$ cat src/rtl/flame_pkg.sv
// rtl/flame_pkg.sv - shared types and constants for the flame explosion sequencer
package flame_pkg;

    typedef enum logic [2:0] {
        IDLE,
        ARMED,
        BURN,
        HOLD,
        FADE
    } flame_state_t;

    localparam int SPRITE_SIZE = 32;
    localparam int NUM_SPRITES = 5;
    localparam logic [7:0] FLAME_TRANSPARENT = 8'd137;

    function automatic int max2(input int a, input int b);
        return (a > b) ? a : b;
    endfunction

endpackage

$ cat src/rtl/tick_counter.sv
// rtl/tick_counter.sv - frame tick counter with synchronous clear and terminal-count expire pulse
module tick_counter #(
    parameter int W = 8
) (
    input  logic         clk,
    input  logic         reset,
    input  logic         tick,
    input  logic         clear,
    input  logic [W-1:0] terminal,
    output logic         expire
);

    logic [W-1:0] count;

    // Expire is combinational with the tick itself so the owner can change state on that edge.
    assign expire = tick && (count == terminal - W'(1));

    always_ff @(posedge clk) begin
        if (reset) begin
            count <= '0;
        end else if (clear) begin
            count <= '0;
        end else if (tick) begin
            count <= count + W'(1);
        end
    end

endmodule

$ cat src/rtl/flame_ctrl.sv
// rtl/flame_ctrl.sv - bomb fuse countdown and grow/hold/shrink flame animation sequencer
module flame_ctrl
    import flame_pkg::*;
#(
    parameter int ORIGIN_X       = 64,
    parameter int ORIGIN_Y       = 32,
    parameter int GRID_W         = 15,
    parameter int GRID_H         = 13,
    parameter int FUSE_FRAMES    = 120,
    parameter int FRAMES_PER_SPR = 4,
    parameter int HOLD_FRAMES    = 16
) (
    input  logic       clk,
    input  logic       reset,
    input  logic       frame_tick,
    input  logic       detonate,
    input  logic [3:0] bomb_cellX,
    input  logic [3:0] bomb_cellY,
    output logic       busy,
    output logic       flame_active,
    output logic [9:0] flame_centerX,
    output logic [9:0] flame_centerY,
    output logic [2:0] sprite_num,
    output logic       done
);

    localparam int CNT_MAX = max2(FUSE_FRAMES, max2(FRAMES_PER_SPR, HOLD_FRAMES));
    localparam int CW = (CNT_MAX < 2) ? 1 : $clog2(CNT_MAX + 1);
    localparam logic [2:0] TOP_SPRITE = 3'(NUM_SPRITES - 1);

    flame_state_t state;
    logic [CW-1:0] terminal;
    logic          expire;
    logic          cnt_clear;
    logic          cell_ok;

    always_comb begin
        terminal = CW'(FRAMES_PER_SPR);
        case (state)
            ARMED:   terminal = CW'(FUSE_FRAMES);
            HOLD:    terminal = CW'(HOLD_FRAMES);
            default: terminal = CW'(FRAMES_PER_SPR);
        endcase
    end

    // Holding the counter clear in IDLE makes a tick on the acceptance cycle uncounted.
    assign cnt_clear = (state == IDLE) || expire;
    assign cell_ok   = ({1'b0, bomb_cellX} < 5'(GRID_W)) && ({1'b0, bomb_cellY} < 5'(GRID_H));

    tick_counter #(
        .W(CW)
    ) u_tick_counter (
        .clk      (clk),
        .reset    (reset),
        .tick     (frame_tick),
        .clear    (cnt_clear),
        .terminal (terminal),
        .expire   (expire)
    );

    always_ff @(posedge clk) begin
        if (reset) begin
            state         <= IDLE;
            busy          <= 1'b0;
            flame_active  <= 1'b0;
            flame_centerX <= '0;
            flame_centerY <= '0;
            sprite_num    <= '0;
            done          <= 1'b0;
        end else begin
            done <= 1'b0;
            case (state)
                IDLE: begin
                    if (detonate && cell_ok) begin
                        flame_centerX <= 10'(ORIGIN_X) + 10'(SPRITE_SIZE) * {6'd0, bomb_cellX};
                        flame_centerY <= 10'(ORIGIN_Y) + 10'(SPRITE_SIZE) * {6'd0, bomb_cellY};
                        busy          <= 1'b1;
                        state         <= ARMED;
                    end
                end
                ARMED: begin
                    if (expire) begin
                        state        <= BURN;
                        flame_active <= 1'b1;
                        sprite_num   <= '0;
                    end
                end
                BURN: begin
                    if (expire) begin
                        if (sprite_num == TOP_SPRITE - 3'd1) begin
                            state      <= HOLD;
                            sprite_num <= TOP_SPRITE;
                        end else begin
                            sprite_num <= sprite_num + 3'd1;
                        end
                    end
                end
                HOLD: begin
                    if (expire) begin
                        state      <= FADE;
                        sprite_num <= TOP_SPRITE - 3'd1;
                    end
                end
                FADE: begin
                    if (expire) begin
                        if (sprite_num == 3'd0) begin
                            state        <= IDLE;
                            flame_active <= 1'b0;
                            busy         <= 1'b0;
                            done         <= 1'b1;
                        end else begin
                            sprite_num <= sprite_num - 3'd1;
                        end
                    end
                end
                default: state <= IDLE;
            endcase
        end
    end

endmodule

$ cat config.mk
export PLATFORM = ihp-sg13g2
export DESIGN_NAME = flame_ctrl
export DESIGN_NICKNAME = d
export VERILOG_FILES = /design/src/rtl/flame_pkg.sv /design/src/rtl/tick_counter.sv /design/src/rtl/flame_ctrl.sv
export SDC_FILE = /design/constraint.sdc
export NUM_CORES = 1
export LEC_CHECK = 0
export ABC_CLOCK_PERIOD_IN_PS = 4300
export BUFFER_PORTS_ARGS = -buffer_cell sg13g2_buf_2
export CELL_PAD_IN_SITES_DETAIL_PLACEMENT = 1
export CELL_PAD_IN_SITES_GLOBAL_PLACEMENT = 2
export CORE_MARGIN = 22
export CORE_UTILIZATION = 38
export DETAILED_ROUTE_END_ITERATION = 10
export PLACE_DENSITY_LB_ADDON = 0.1
export SKIP_CTS_REPAIR_TIMING = 1
export SLEW_MARGIN = 20
export SYNTH_ARGS = -nofsm -noshare
export SYNTH_HDL_FRONTEND = slang
export SYNTH_HIERARCHICAL = 1
export SYNTH_SLANG_ARGS = --single-unit
$ cat constraint.sdc
create_clock -name clk -period 4.3 [get_ports clk]
set_clock_uncertainty 0.15 [all_clocks]
set_input_delay 0.645 -clock clk [delete_from_list [all_inputs] [get_ports clk]]
set_output_delay 0.645 -clock clk [all_outputs]
set_load 0.02 [all_outputs]
=== Word-level counts from Yosys, hierarchy flattened ===
Index checks and enable logic that the tools add are counted.

* Bits in registers: 36
* Bits of input ports: 12
* Word-level logic and storage cells: 71

* Add/sub/neg operators: 6
* $lt $le $gt $ge: 2
* Equal/unequal tests: 14
* Muxes and demuxes: 23
* Bitwise logic cells: 2
* Reduce and logical (&&, ||, !) cells: 16

{| class="wikitable"
|+ Operator list
! cell !! number
|-
| $mux W3 || 13
|-
| $pmux W3 S5 || 1
|-
| $ne A2 B2 Y1 const B || 7
|-
| $pmux W7 S2 || 1
|-
| $pmux W3 S4 || 1
|-
| $add A6 B9 Y10 const A || 1
|-
| $add A7 B9 Y10 const A || 1
|-
| $eq A3 B2 Y1 const B || 3
|-
| $lt A4 B4 Y1 const B || 2
|-
| $reduce_and A4 Y1 || 2
|-
| $add A7 B1 Y7 const B || 1
|-
| $eq A7 B7 Y1 || 1
|-
| $reduce_and A7 Y1 || 1
|-
| $sub A7 B1 Y7 const B || 1
|-
| $logic_not A3 Y1 || 2
|-
| $reduce_and A6 Y1 || 1
|-
| $mux W1 || 5
|-
| $pmux W1 S2 || 2
|-
| $reduce_bool A2 Y1 || 2
|-
| $reduce_bool A4 Y1 || 1
|-
| $add A3 B1 Y3 const B || 1
|-
| $eq A3 B1 Y1 const B || 1
|-
| $eq A3 B3 Y1 const B || 1
|-
| $logic_and A1 B1 Y1 || 3
|-
| 7 further kinds || 8
|}

=== Longest topological paths before layout ===
Gate-level depths: netlist (run 1).

* Word-level depth: 7
* Gate-level depth with buffers: 11
* Mapped depth without buffers: 11

=== Hierarchy ===
The synthesis (run 1) kept the hierarchy.

{| class="wikitable"
|+ Modules (own cells, without submodules)
! module !! instances !! cells each !! area each (um^2) !! sequential area each (um^2)
|-
| flame_ctrl || 1 || 135 || 2072.0 || 930.8
|-
| tick_counter || 1 || 59 || 890.9 || 342.9
|}

=== Least setup slack after synthesis (run 1) ===
Ideal clock, no wire load.

* Path type: register to register
* Start: register state[2]
* End: register sprite_num[0]
* Library setup time: 0.128 ns
* Arrival: 1.746 ns
* Path slack: 2.276 ns
* Stages on the path, launching flop included: 11
* Buffers on the path: 0
* Clock period less this slack: 2.024 ns
* Cell sequence: dfrbpq_1 -> inv_1 -> nand2_1 -> nor2_1 -> xor2_1 -> and4_1 -> a21oi_1 -> a221oi_1 -> o21ai_1 -> or3_1 -> a21oi_1

* Cells in the longest elaborated chain, start to end: 7
* Elaborated cells on any way between the ends: 16

{| class="wikitable"
|+ RTL lines
! what !! line !! source
|-
| from (decl) || flame_ctrl.sv:31 || <nowiki>flame_state_t state;</nowiki>
|-
| from (signal assigned) || flame_ctrl.sv:63 || <nowiki>state <= IDLE;</nowiki>
|-
| from (signal assigned) || flame_ctrl.sv:78 || <nowiki>state <= ARMED;</nowiki>
|-
| from (signal assigned) || flame_ctrl.sv:83 || <nowiki>state <= BURN;</nowiki>
|-
| $eq A3 B2 Y1 or $eq A3 B1 Y1 (tied branches) || flame_ctrl.sv:39 || <nowiki>case (state)</nowiki>
|-
| $pmux W7 S2 * || flame_ctrl.sv:39 ||
|-
| via terminal[2] || flame_ctrl.sv:32 || <nowiki>logic [CW-1:0] terminal;</nowiki>
|-
| $sub A7 B1 Y7 * || tick_counter.sv:16 || <nowiki>assign expire = tick && (count == terminal - W'(1));</nowiki>
|-
| $eq A7 B7 Y1 * || tick_counter.sv:16 ||
|-
| $logic_and A1 B1 Y1 * || tick_counter.sv:16 ||
|-
| via expire || flame_ctrl.sv:33 || <nowiki>logic expire;</nowiki>
|-
| $ne A2 B2 Y1 (no line) || n/a ||
|-
| $reduce_and A6 Y1 (no line) * || n/a ||
|-
| to (signal assigned) || flame_ctrl.sv:94 || <nowiki>sprite_num <= sprite_num + 3'd1;</nowiki>
|-
| to (signal assigned) || flame_ctrl.sv:101 || <nowiki>sprite_num <= TOP_SPRITE - 3'd1;</nowiki>
|-
| to (signal assigned) || flame_ctrl.sv:112 || <nowiki>sprite_num <= sprite_num - 3'd1;</nowiki>
|-
| to (decl) || flame_ctrl.sv:23 || <nowiki>output logic [2:0] sprite_num,</nowiki>
|}

Mark *: on every way through the listed nets, which the timed path passes. The rest lies on a longest branch.
A chain may end at the register's enable or synchronous reset.

=== Worst setup path after layout (run 1) ===
Ends and elaborated chain as after synthesis.

==> key figures, run 1 <==
Timing
  • Hold Vio Cnt, Final: 0
  • Final setup fails: 0
  • RSZ-0062 raised after global routing: false
  • Slew Limit Fails: 0
  • TNS Setup: 0 ps
  • FMAX: around 430 MHz
  • Slew @ Worst Pin: about 480 ps
  • Tcrit/Tclk final: roughly 54%
  • Max-slew headroom: 80.9%
  • Final min period: about 2300 ps
  • Max-fanout violation count: 0

Logic synthesis
  • Yosys cell types: 35
  • Largest cells by area after synthesis: dfrbpq_1 (43%), nor2_1 (6.1%), xnor2_1 (4.9%)
  • Ys flop type: dfrbpq_1
  • Area leader, netlist: dfrbpq_1
  • Synth top area share: a little over two fifths
  • Mapped Cells: 194
  • Synth Cell Area: roughly 3000 µm²
  • Synthesized area per cell: roughly 15 µm²
  • Yosys warns: 4
  • Seq/Total Area, Yosys: 43.0%
  • Synth Register Bits: 26

Route
  • DRC Markers: 0
  • Via count: roughly 1,300
  • Routed Antenna Nets: 0
  • DR vias/cell: slightly above 5
  • DR iter-0 viols: 29
  • DRT Pass-1 Iters: 4
  • Routed WL: 5420 µm
  • Routed WL per cell: between 20 and 25 µm

Clock tree
  • Clock slew at reported path FFs: approximately 50 ps
  • Worst-Skew Late Latency: 200 ps
  • Root buffer cell: buf_4
  • Clock sink count: 26
  • Inserted Clock Buffers: 5
  • CTS tree: built
  • CTS Buffer Depth: 2
  • CTS H-tree depth: 2

Floorplanning
  • Row Count: 23
  • Die Ht: ~130 µm
  • Starting density of the core: 38.8%
  • Tapcell count: 0
  • Core Area: between 7000 and 8000 µm²
  • Ports: 38
  • DIE AREA: 17,500 µm²
  • Die X: 132 µm

Critical path
  • WP buf/inv: 1
  • Setup crit start kind: register
  • Worst R2R Setup Slack: about 2000 ps
  • Critical Path Most Common Cell: a21oi_1
  • Slowest cell on crit path: a221oi_1
  • WP data required: approximately 4200 ps
  • CP top delay family: compound AO/OA/AOI/OAI gates
  • Critical Path Sink: sprite_num[0]$_SDFFE_PP0P_
  • CP Max Fanout: 7
  • Worst reg2reg path depth: 10
  • R2r startpoint: state[2]$_SDFFE_PP0P_
  • Crit-path cells: inv_1 -> nand2_1 -> nor2_1 -> xor2_1 -> and4_1 -> a21oi_1 -> a221oi_1 -> o21ai_1 -> or3_1 -> a21oi_1
  • CP Depth: 10
  • Setup CP Type: reg -> reg
  • Critical path origin: state[2]$_SDFFE_PP0P_
  • Crit path arrival time: 2220 ps
  • Worst setup EP type: register
  • Reg-to-Reg End: sprite_num[0]$_SDFFE_PP0P_
  • Peak per-stage delay on the critical path: 420 ps

Power
  • Static Leak: about 240 nW
  • Peak VDD IR: ~0.9 mV
  • Pwr Total: 0.527 mW
  • Power density over the cells: 150 nW/µm²

GRT
  • Initial antenna violation count: 0
  • Total grt overflow: 0
  • First-pass GRT wire length: 8780 µm
  • Largest net degree at the start of global routing: 9
  • Vias in the first global route: ~1,400
  • Total GRT Usage: between 4 and 5%

Layout
  • Layout Cells excl Fill: around 260
  • NumNets Final: 273
  • Commonest non-fill, non-tap cell in the layout: buf_2
  • Storage cell area: 1270 µm²
  • Layout area overhead: 18.4%
  • Antenna cells: 0
  • Fraction of layout cells with a size suffix above 1: 18.4%
  • Most frequent cells in the layout: buf_2 (27), dfrbpq_1 (26), tiehi (26)
  • Filler cells: 579
  • Area of the multi-input gates: roughly 1500 µm²

Status
  • Outcome: finished, final reports clean

Place
  • GPL Wtd Cong: about 0.51
  • HPWL after detailed placement: approximately 4300 µm
  • PortBufs: 27
  • Placed cells: roughly 250

Job
  • Max Cap Viol: 0

Min path
  • Hold Path Class: reg -> reg
==> final cells by class <==
| type | instances | share of cell area [%] |
|---|---|---|
| Clock buffer | 5 | 2.07 |
| Clock inverter | 2 | 0.310 |
| Tie cell | 45 | 9.31 |
| Multi-Input combinational cell | 142 | 42.5 |
| Timing Repair Buffer | 33 | 8.23 |
| Inverter | 8 | 1.24 |
| Sequential cell | 26 | 36.3 |
==> through the flow <==
step	util (%)	hold WS, ps	area, µm²	worst slack (ps)
after CTS	45.9	138	3510	1990
after global placement	44.8	119	3420	2080
after global routing	45.9	145	3510	1760
after detailed placement	44.8	121	3420	2020
after floorplan	-	169	3270	2280
final	45.9	130	3510	2000
==> cell usage after synthesis, types with 4 or more instances <==
cell      count
a21oi_1      10
and2_1        8
buf_1        13
dfrbpq_1     26
inv_1         8
nand2_1      12
nand3_1       7
nor2_1       25
nor2b_1       9
nor3_1        7
nor3_2        8
o21ai_1       8
or2_1         4
xnor2_1      10
xor2_1        8
==> registers in the layout, indices dropped and copies added (netlist names) <==
signal,count
u_tick_counter/count,7
flame_centerX,5
flame_centerY,5
sprite_num,3
state,3
busy,1
done,1
flame_active,1
==> worst min-delay path by stage <==
stage / to / cells after the start / slack, ps / start
2_1_floorplan: state[1]$_SDFFE_PP0P_ / 1 / 170 / state[2]$_SDFFE_PP0P_
3_3_place_gp: flame_centerY[9]$_SDFFE_PP0P_ / 1 / 120 / flame_centerY[9]$_SDFFE_PP0P_
3_5_place_dp: flame_centerY[9]$_SDFFE_PP0P_ / 1 / 120 / flame_centerY[9]$_SDFFE_PP0P_
4_1_cts: flame_centerY[9]$_SDFFE_PP0P_ / 1 / 140 / flame_centerY[9]$_SDFFE_PP0P_
5_1_grt: flame_centerY[9]$_SDFFE_PP0P_ / 1 / 140 / flame_centerY[9]$_SDFFE_PP0P_
6_report: flame_centerY[9]$_SDFFE_PP0P_ / 1 / 130 / flame_centerY[9]$_SDFFE_PP0P_
==> kinds of logic (layout without fill, tap and decap cells) <==
family	after synthesis	after routing	share of synthesized area, %
XOR/XNOR	18	18	8.82
flip-flops	26	26	43.0
AND/OR/NAND/NOR	97	97	31.5
AO/OA/AOI/OAI	24	24	8.14
other	3	45	0.735
multiplexers	3	3	1.84
buffers and inverters	23	48	5.94
==> routing by layer <==
layer	vias up	track usage [%]	part of all wire (%)	wire length, µm
Metal1	747	-	-	-
Metal2	585	10.6	52	2820
Metal3	2	7.61	48	2590
Metal4	0	0	0.28	15
Metal5	-	0	0	0
==> power by group <==
| group | internal, mW | switching, mW |
|---|---|---|
| clock | 0.0445 | 0.0534 |
| sequential | 0.342 | 0.00475 |
| combinational | 0.0319 | 0.0503 |
(Power assumes the default switching activity.)
==> run 2, diff against run 1 <==
Settings changed: ABC_CLOCK_PERIOD_IN_PS 4300 to 2300, CORE_UTILIZATION 38 to 35.
Clock period 4.3 ns to 2.3 ns, I/O delays scaled along.
==> run 2 against run 1 <==
Net effect: critical path depth fell by 1; largest cell class unchanged; largest power group unchanged; critical path type unchanged; via count is 0.97% higher; critical endpoint is now state[1]$_SDFFE_PP0P_; routed wire length rose by 7.6%.
==> key figures, run 2 (synthesis gave the netlist of run 1 again) <==
GRT
  • Total GRT Usage: 4.54% (+0.082 points)
  • Largest net degree at the start of global routing: 9 (unchanged)
  • Vias in the first global route: 1,461 (+1.9%)
  • Initial antenna violation count: 0 (unchanged)
  • First-pass GRT wire length: 9140 µm (+4.1%)
  • Total grt overflow: 0 (unchanged)

Layout
  • Largest register FFs: 7 (unchanged)
  • Reg with most FFs: u_tick_counter/count
  • Antenna cells: 0 (unchanged)
  • Most frequent cells in the layout: buf_2 (27), dfrbpq_1 (26), tiehi (26)
  • Filler cells: 624 (+7.8%)
  • Layout Cells excl Fill: 263 (+0.77%)
  • Design Area, Final: 3530 µm² (+0.52%)
  • Fraction of layout cells with a size suffix above 1: 18.6% (+0.24 points)
  • Commonest non-fill, non-tap cell in the layout: buf_2
  • Biggest regs: u_tick_counter/count x7, flame_centerX x5, flame_centerY x5
  • Layout area overhead: 19.0%
  • NumNets Final: 275 (+0.73%)

Route
  • DRC Markers: 0 (unchanged)
  • Metal4 wire length: 39 µm (+160%)
  • Routed WL: 5830 µm (+7.6%)
  • Routed Antenna Nets: 0 (unchanged)
  • Via count: 1,347 (+0.97%)
  • DRT Pass-1 Iters: 4 (unchanged)
  • DR iter-0 viols: 53 (+83%)
  • Post-route Metal2 wirelength: 3200 µm (+13%)
  • Metal3 wire len: 2600 µm (+0.43%)
  • DR vias/cell: 5.12 (+0.21%)
  • Routed WL per cell: 22.2 µm (+6.8%)

Timing
  • Hold Vio Cnt, Final: 0 (unchanged)
  • Tcrit/Tclk final: 91.2% (+38 points)
  • FMAX: 477 MHz (+9.7%)
  • RSZ-0062 raised after global routing: false
  • Final min period: 2100 ps (-204 ps)
  • Max-slew headroom: 89.6% (+8.7 points)
  • Slew @ Worst Pin: 260 ps (-218 ps)
  • Max-fanout violation count: 0 (unchanged)
  • Final setup fails: 0 (unchanged)
  • Slew Limit Fails: 0 (unchanged)
  • Worst Hold Slack: 135 ps (+4.60 ps)
  • TNS Setup: 0 ps (unchanged)

Clock tree
  • Worst-Skew Late Latency: 200 ps (about the same)
  • CTS H-tree depth: 2 (unchanged)
  • Clock sink count: 26 (unchanged)
  • Root buffer cell: buf_4
  • Clock slew at reported path FFs: 50 ps (about the same)
  • Inserted Clock Buffers: 5 (unchanged)
  • CTS Buffer Depth: 2 (unchanged)
  • CTS tree: built

Min path
  • Hold Path Class: reg -> reg

Critical path
  • Worst R2R Setup Slack: 200 ps (-1800 ps)
  • Critical path origin: state[0]$_SDFFE_PP0P_
  • Setup CP Type: reg -> reg
  • WP buf/inv: 1 (unchanged)
  • Setup crit start kind: register
  • WP data required: 2210 ps (-2010 ps)
  • CP Depth: 9 (-1)
  • Critical Path Most Common Cell: nand2_1
  • Crit path arrival time: 2000 ps (-220 ps)
  • Peak per-stage delay on the critical path: 270 ps (-150 ps)
  • Crit-path cells: nand2_1 -> nor4_2 -> a21oi_1 -> or4_1 -> a221oi_1 -> buf_1 -> nand2_1 -> xnor2_1 -> nor3_1
  • Critical Path Sink: state[1]$_SDFFE_PP0P_
  • CP Max Fanout: 7 (unchanged)
  • CP top delay family: simple AND/OR/NAND/NOR gates
  • Reg-to-Reg End: state[1]$_SDFFE_PP0P_
  • Worst reg2reg path depth: 9 (-1)
  • R2r startpoint: state[0]$_SDFFE_PP0P_
  • Slowest cell on crit path: nor4_2
  • Worst setup EP type: register

Floorplanning
  • Die X: 136 µm (+2.8%)
  • DIE AREA: 18,500 µm² (+5.7%)
  • Starting density of the core: 35.6% (-3.2 points)
  • Core Area: 8320 µm² (+8.9%)
  • Ports: 38 (unchanged)
  • Die Ht: 136 µm (+2.8%)
  • Row Count: 24 (+4.3%)
  • Tapcell count: 0 (unchanged)

Place
  • Post-DP Area: 3440 µm² (+0.42%)
  • PortBufs: 27 (unchanged)
  • GPL Wtd Cong: 0.499 (-2.4%)
  • HPWL after detailed placement: 4720 µm (+9.6%)
  • Placed cells: 256 (+0.79%)

Job
  • Max Cap Viol: 0 (unchanged)

Power
  • Static Leak: 282 nW (+17%)
  • Power density over the cells: 281 nW/µm² (+87%)
  • Peak VDD IR: 1.56 mV (+78%)

Status
  • Outcome: finished, final reports clean
==> run 2: layer usage <==
layer / vias up / GRT usage [%] / share of wire, %
Metal4: 0 / 0 / 0.67
Metal1: 755 / - / -
Metal2: 581 / 11.6 / 55
Metal5: - / 0 / 0
Metal3: 11 / 7.17 / 44
==> run 2: final cells by class <==
| cell class | count | area (µm²) | area share, % |
|---|---|---|---|
| Tie cell | 45 | 327 | 9.26 |
| Timing Repair Buffer | 35 | 303 | 8.59 |
| Multi-Input combinational cell | 142 | 1500 | 42.4 |
| Clock inverter | 2 | 10.9 | 0.309 |
| Sequential cell | 26 | 1270 | 36.1 |
| Inverter | 8 | 43.5 | 1.24 |
| Clock buffer | 5 | 72.6 | 2.06 |
==> run 2: worst min-delay path by stage <==
stage / start / endpoint / cells after the start
floorplan: state[2]$_SDFFE_PP0P_ / state[1]$_SDFFE_PP0P_ / 1
global placement: flame_centerY[9]$_SDFFE_PP0P_ / flame_centerY[9]$_SDFFE_PP0P_ / 1
detailed placement: flame_centerY[9]$_SDFFE_PP0P_ / flame_centerY[9]$_SDFFE_PP0P_ / 1
CTS: flame_centerY[9]$_SDFFE_PP0P_ / flame_centerY[9]$_SDFFE_PP0P_ / 1
global route: flame_centerY[9]$_SDFFE_PP0P_ / flame_centerY[9]$_SDFFE_PP0P_ / 1
finish: flame_centerY[9]$_SDFFE_PP0P_ / flame_centerY[9]$_SDFFE_PP0P_ / 1
==> run 2: power breakdown <==
group	total [mW]	internal [mW]	switching, mW
clock network	0.185	0.0832	0.102
logic	0.158	0.0600	0.0977
registers	0.649	0.639	0.0101
total	0.992	0.782	0.210
==> run 2: per-stage QoR <==
stage,setup WS [ps],total power [mW],utilization [%]
after floorplan,276,0.775,-
after detailed placement,141,0.814,41.3
after global routing,32.0,1.03,42.4
after global placement,255,0.813,41.3
final,202,0.992,42.4
after CTS,108,1.00,42.3
==> run 3, diff against run 2 <==
Settings changed: CORE_ASPECT_RATIO set to 1.4.
==> run 3 against run 2 <==
Net effect: die area is 0.62% higher; clock power hardly changed; critical path depth is 2 higher; worst setup slack better by 57 ps.
==> key figures, run 3 (synthesis gave the netlist of run 1 again) <==
Timing
  • Slew Limit Fails: 0 (unchanged)
  • Hold Vio Cnt, Final: 0 (unchanged)
  • Tcrit/Tclk final: 88.7% (-2.5 points)
  • FMAX: 490 MHz (+2.8%)
  • Max-slew headroom: 88.9% (-0.78 points)
  • Final min period: 2040 ps (-57.0 ps)
  • Max-fanout violation count: 0 (unchanged)
  • RSZ-0062 raised after global routing: false
  • Slew @ Worst Pin: 279 ps (+19.5 ps)
  • TNS Setup: 0 ps (unchanged)
  • Final setup fails: 0 (unchanged)

Critical path
  • Setup crit start kind: register
  • Crit-path cells: inv_1 -> nand2_1 -> nor2_2 -> nor4_2 -> a21oi_1 -> or4_1 -> a221oi_1 -> buf_1 -> a21o_1 -> or2_1 -> nor2_1
  • WP data required: 2220 ps (about the same)
  • CP Max Fanout: 7 (unchanged)
  • R2r startpoint: state[2]$_SDFFE_PP0P_
  • Reg-to-Reg End: u_tick_counter/count[3]$_SDFFE_PP0P_
  • Worst setup EP type: register
  • Peak per-stage delay on the critical path: 230 ps (-40 ps)
  • Slowest cell on crit path: a221oi_1
  • Setup CP Type: reg -> reg
  • Worst R2R Setup Slack: 260 ps (+60 ps)
  • Worst reg2reg path depth: 11 (+2)
  • Crit path arrival time: 1970 ps (-30 ps)

Power
  • Static Leak: 275 nW (-2.6%)
  • Power density over the cells: 281 nW/µm² (-0.25%)
  • Sw Share: 20.8% (-0.37 points)
  • Sw power: 0.205 mW (-2.2%)
  • Clk pwr share: 18.5% (-0.2 points)
  • Seq pwr share: 65.6% (+0.2 points)
  • Peak VDD IR: 3.11 mV (+99%)
  • Pint: 0.782 mW (about the same)
  • Pwr Total: 0.987 mW (-0.46%)
  • Combinational share of power: 15.9% (about the same)

Min path
  • Hold Path End: flame_centerY[9]$_SDFFE_PP0P_
  • Hold depth: 1 (unchanged)
  • Hold Path Class: reg -> reg
  • HP Start: flame_centerY[9]$_SDFFE_PP0P_

Layout
  • Biggest regs: u_tick_counter/count x7, flame_centerX x5, flame_centerY x5
  • Largest register FFs: 7 (unchanged)
  • Layout area overhead: 18.7%
  • NumNets Final: 274 (-0.36%)
  • Filler cells: 615 (-1.4%)
  • Most frequent cells in the layout: buf_2 (27), dfrbpq_1 (26), tiehi (26)
  • Reg with most FFs: u_tick_counter/count
  • Antenna cells: 0 (unchanged)
  • Commonest non-fill, non-tap cell in the layout: buf_2
  • Layout Cells excl Fill: 262 (-0.38%)
  • Fraction of layout cells with a size suffix above 1: 18.7% (+0.071 points)

GRT
  • Vias in the first global route: 1,407 (-3.7%)
  • Total grt overflow: 0 (unchanged)
  • Initial antenna violation count: 0 (unchanged)
  • Total GRT Usage: 4.44% (-0.10 points)
  • First-pass GRT wire length: 9030 µm (-1.3%)
  • Largest net degree at the start of global routing: 9 (unchanged)

Clock tree
  • CTS H-tree depth: 2 (unchanged)
  • CTS Buffer Depth: 2 (unchanged)
  • Inserted Clock Buffers: 5 (unchanged)
  • Root buffer cell: buf_4
  • Clock slew at reported path FFs: 60 ps (about the same)
  • Worst-Skew Late Latency: 200 ps (about the same)
  • CTS tree: built
  • Clock sink count: 26 (unchanged)

Route
  • DRC Markers: 0 (unchanged)
  • DR vias/cell: 5.05 (-1.4%)
  • DR iter-0 viols: 19 (-64%)
  • Via count: 1,323 (-1.8%)
  • Routed Antenna Nets: 0 (unchanged)
  • Routed WL per cell: 21.9 µm (-1.3%)
  • Routed WL: 5740 µm (-1.6%)
  • DRT Pass-1 Iters: 4 (unchanged)

Place
  • HPWL after detailed placement: 4750 µm (+0.52%)
  • GPL Wtd Cong: 0.461 (-7.7%)
  • Placed cells: 255 (-0.39%)
  • PortBufs: 27 (unchanged)

Floorplanning
  • Die Ht: 153 µm (+12%)
  • DIE AREA: 18,600 µm² (+0.62%)
  • Row Count: 28 (+17%)
  • Die X: 122 µm (-10%)
  • Tapcell count: 0 (unchanged)
  • Starting density of the core: 36.2% (+0.60 points)
  • Core Area: 8180 µm² (-1.7%)
  • Ports: 38 (unchanged)

Status
  • Outcome: finished, final reports clean

Job
  • Max Cap Viol: 0 (unchanged)
-- run 3: worst max path at each step --
stage                                startpoint                                    to  cells after the start
final                     state[2]$_SDFFE_PP0P_  u_tick_counter/count[3]$_SDFFE_PP0P_                     11
after detailed placement  state[2]$_SDFFE_PP0P_  u_tick_counter/count[3]$_SDFFE_PP0P_                     11
after CTS                 state[2]$_SDFFE_PP0P_  u_tick_counter/count[3]$_SDFFE_PP0P_                     11
after floorplan           state[2]$_SDFFE_PP0P_            sprite_num[0]$_SDFFE_PP0P_                     10
after global placement    state[2]$_SDFFE_PP0P_  u_tick_counter/count[0]$_SDFFE_PP0P_                     11
after global routing      state[2]$_SDFFE_PP0P_  u_tick_counter/count[4]$_SDFFE_PP0P_                     11
-- run 3: power by group through the flow --
stage / Combinational (mW) / Sequential, mW / Clock [mW]
after floorplan: 0.109 / 0.666 / 0
after detailed placement: 0.156 / 0.656 / 0
final: 0.157 / 0.647 / 0.183
after CTS: 0.157 / 0.647 / 0.193
after global routing: 0.176 / 0.648 / 0.208
after global placement: 0.156 / 0.656 / 0
-- run 3: final cells by class --
class,count,area [µm²],share of cell area (%)
clock buffers,5,72.6,2.06
clock inverters,2,10.9,0.309
inverters,8,43.5,1.24
multi-input cells,142,1500,42.5
flip-flops and latches,26,1270,36.2
tie cells,45,327,9.28
repair buffers,34,296,8.41
-- run 3: layer usage --
layer	wire, µm	vias up	track usage (%)	share of wire (%)
Metal1	-	751	-	-
Metal4	26	0	0	0.45
Metal5	0	-	0	0
Metal3	1970	6	5.67	34
Metal2	3740	566	12.8	65
-- run 3: critical path: cells and delay by family (launching register included) --
kind,cells,cell delay (ps)
and+or+nand+nor,6,860
AOI/OAI and AO/OA,3,440
buffers and inverters,2,260
DFF,1,190
-- run 3: per-stage QoR --
step | util (%) | hold WS, ps | setup WS [ps] | area, µm²
after floorplan | - | 169 | 276 | 3270
after global placement | 41.9 | 117 | 298 | 3430
after detailed placement | 41.9 | 124 | 175 | 3430
after CTS | 43.0 | 140 | 141 | 3510
after global routing | 43.0 | 156 | 48.0 | 3520
final | 43.0 | 134 | 259 | 3520
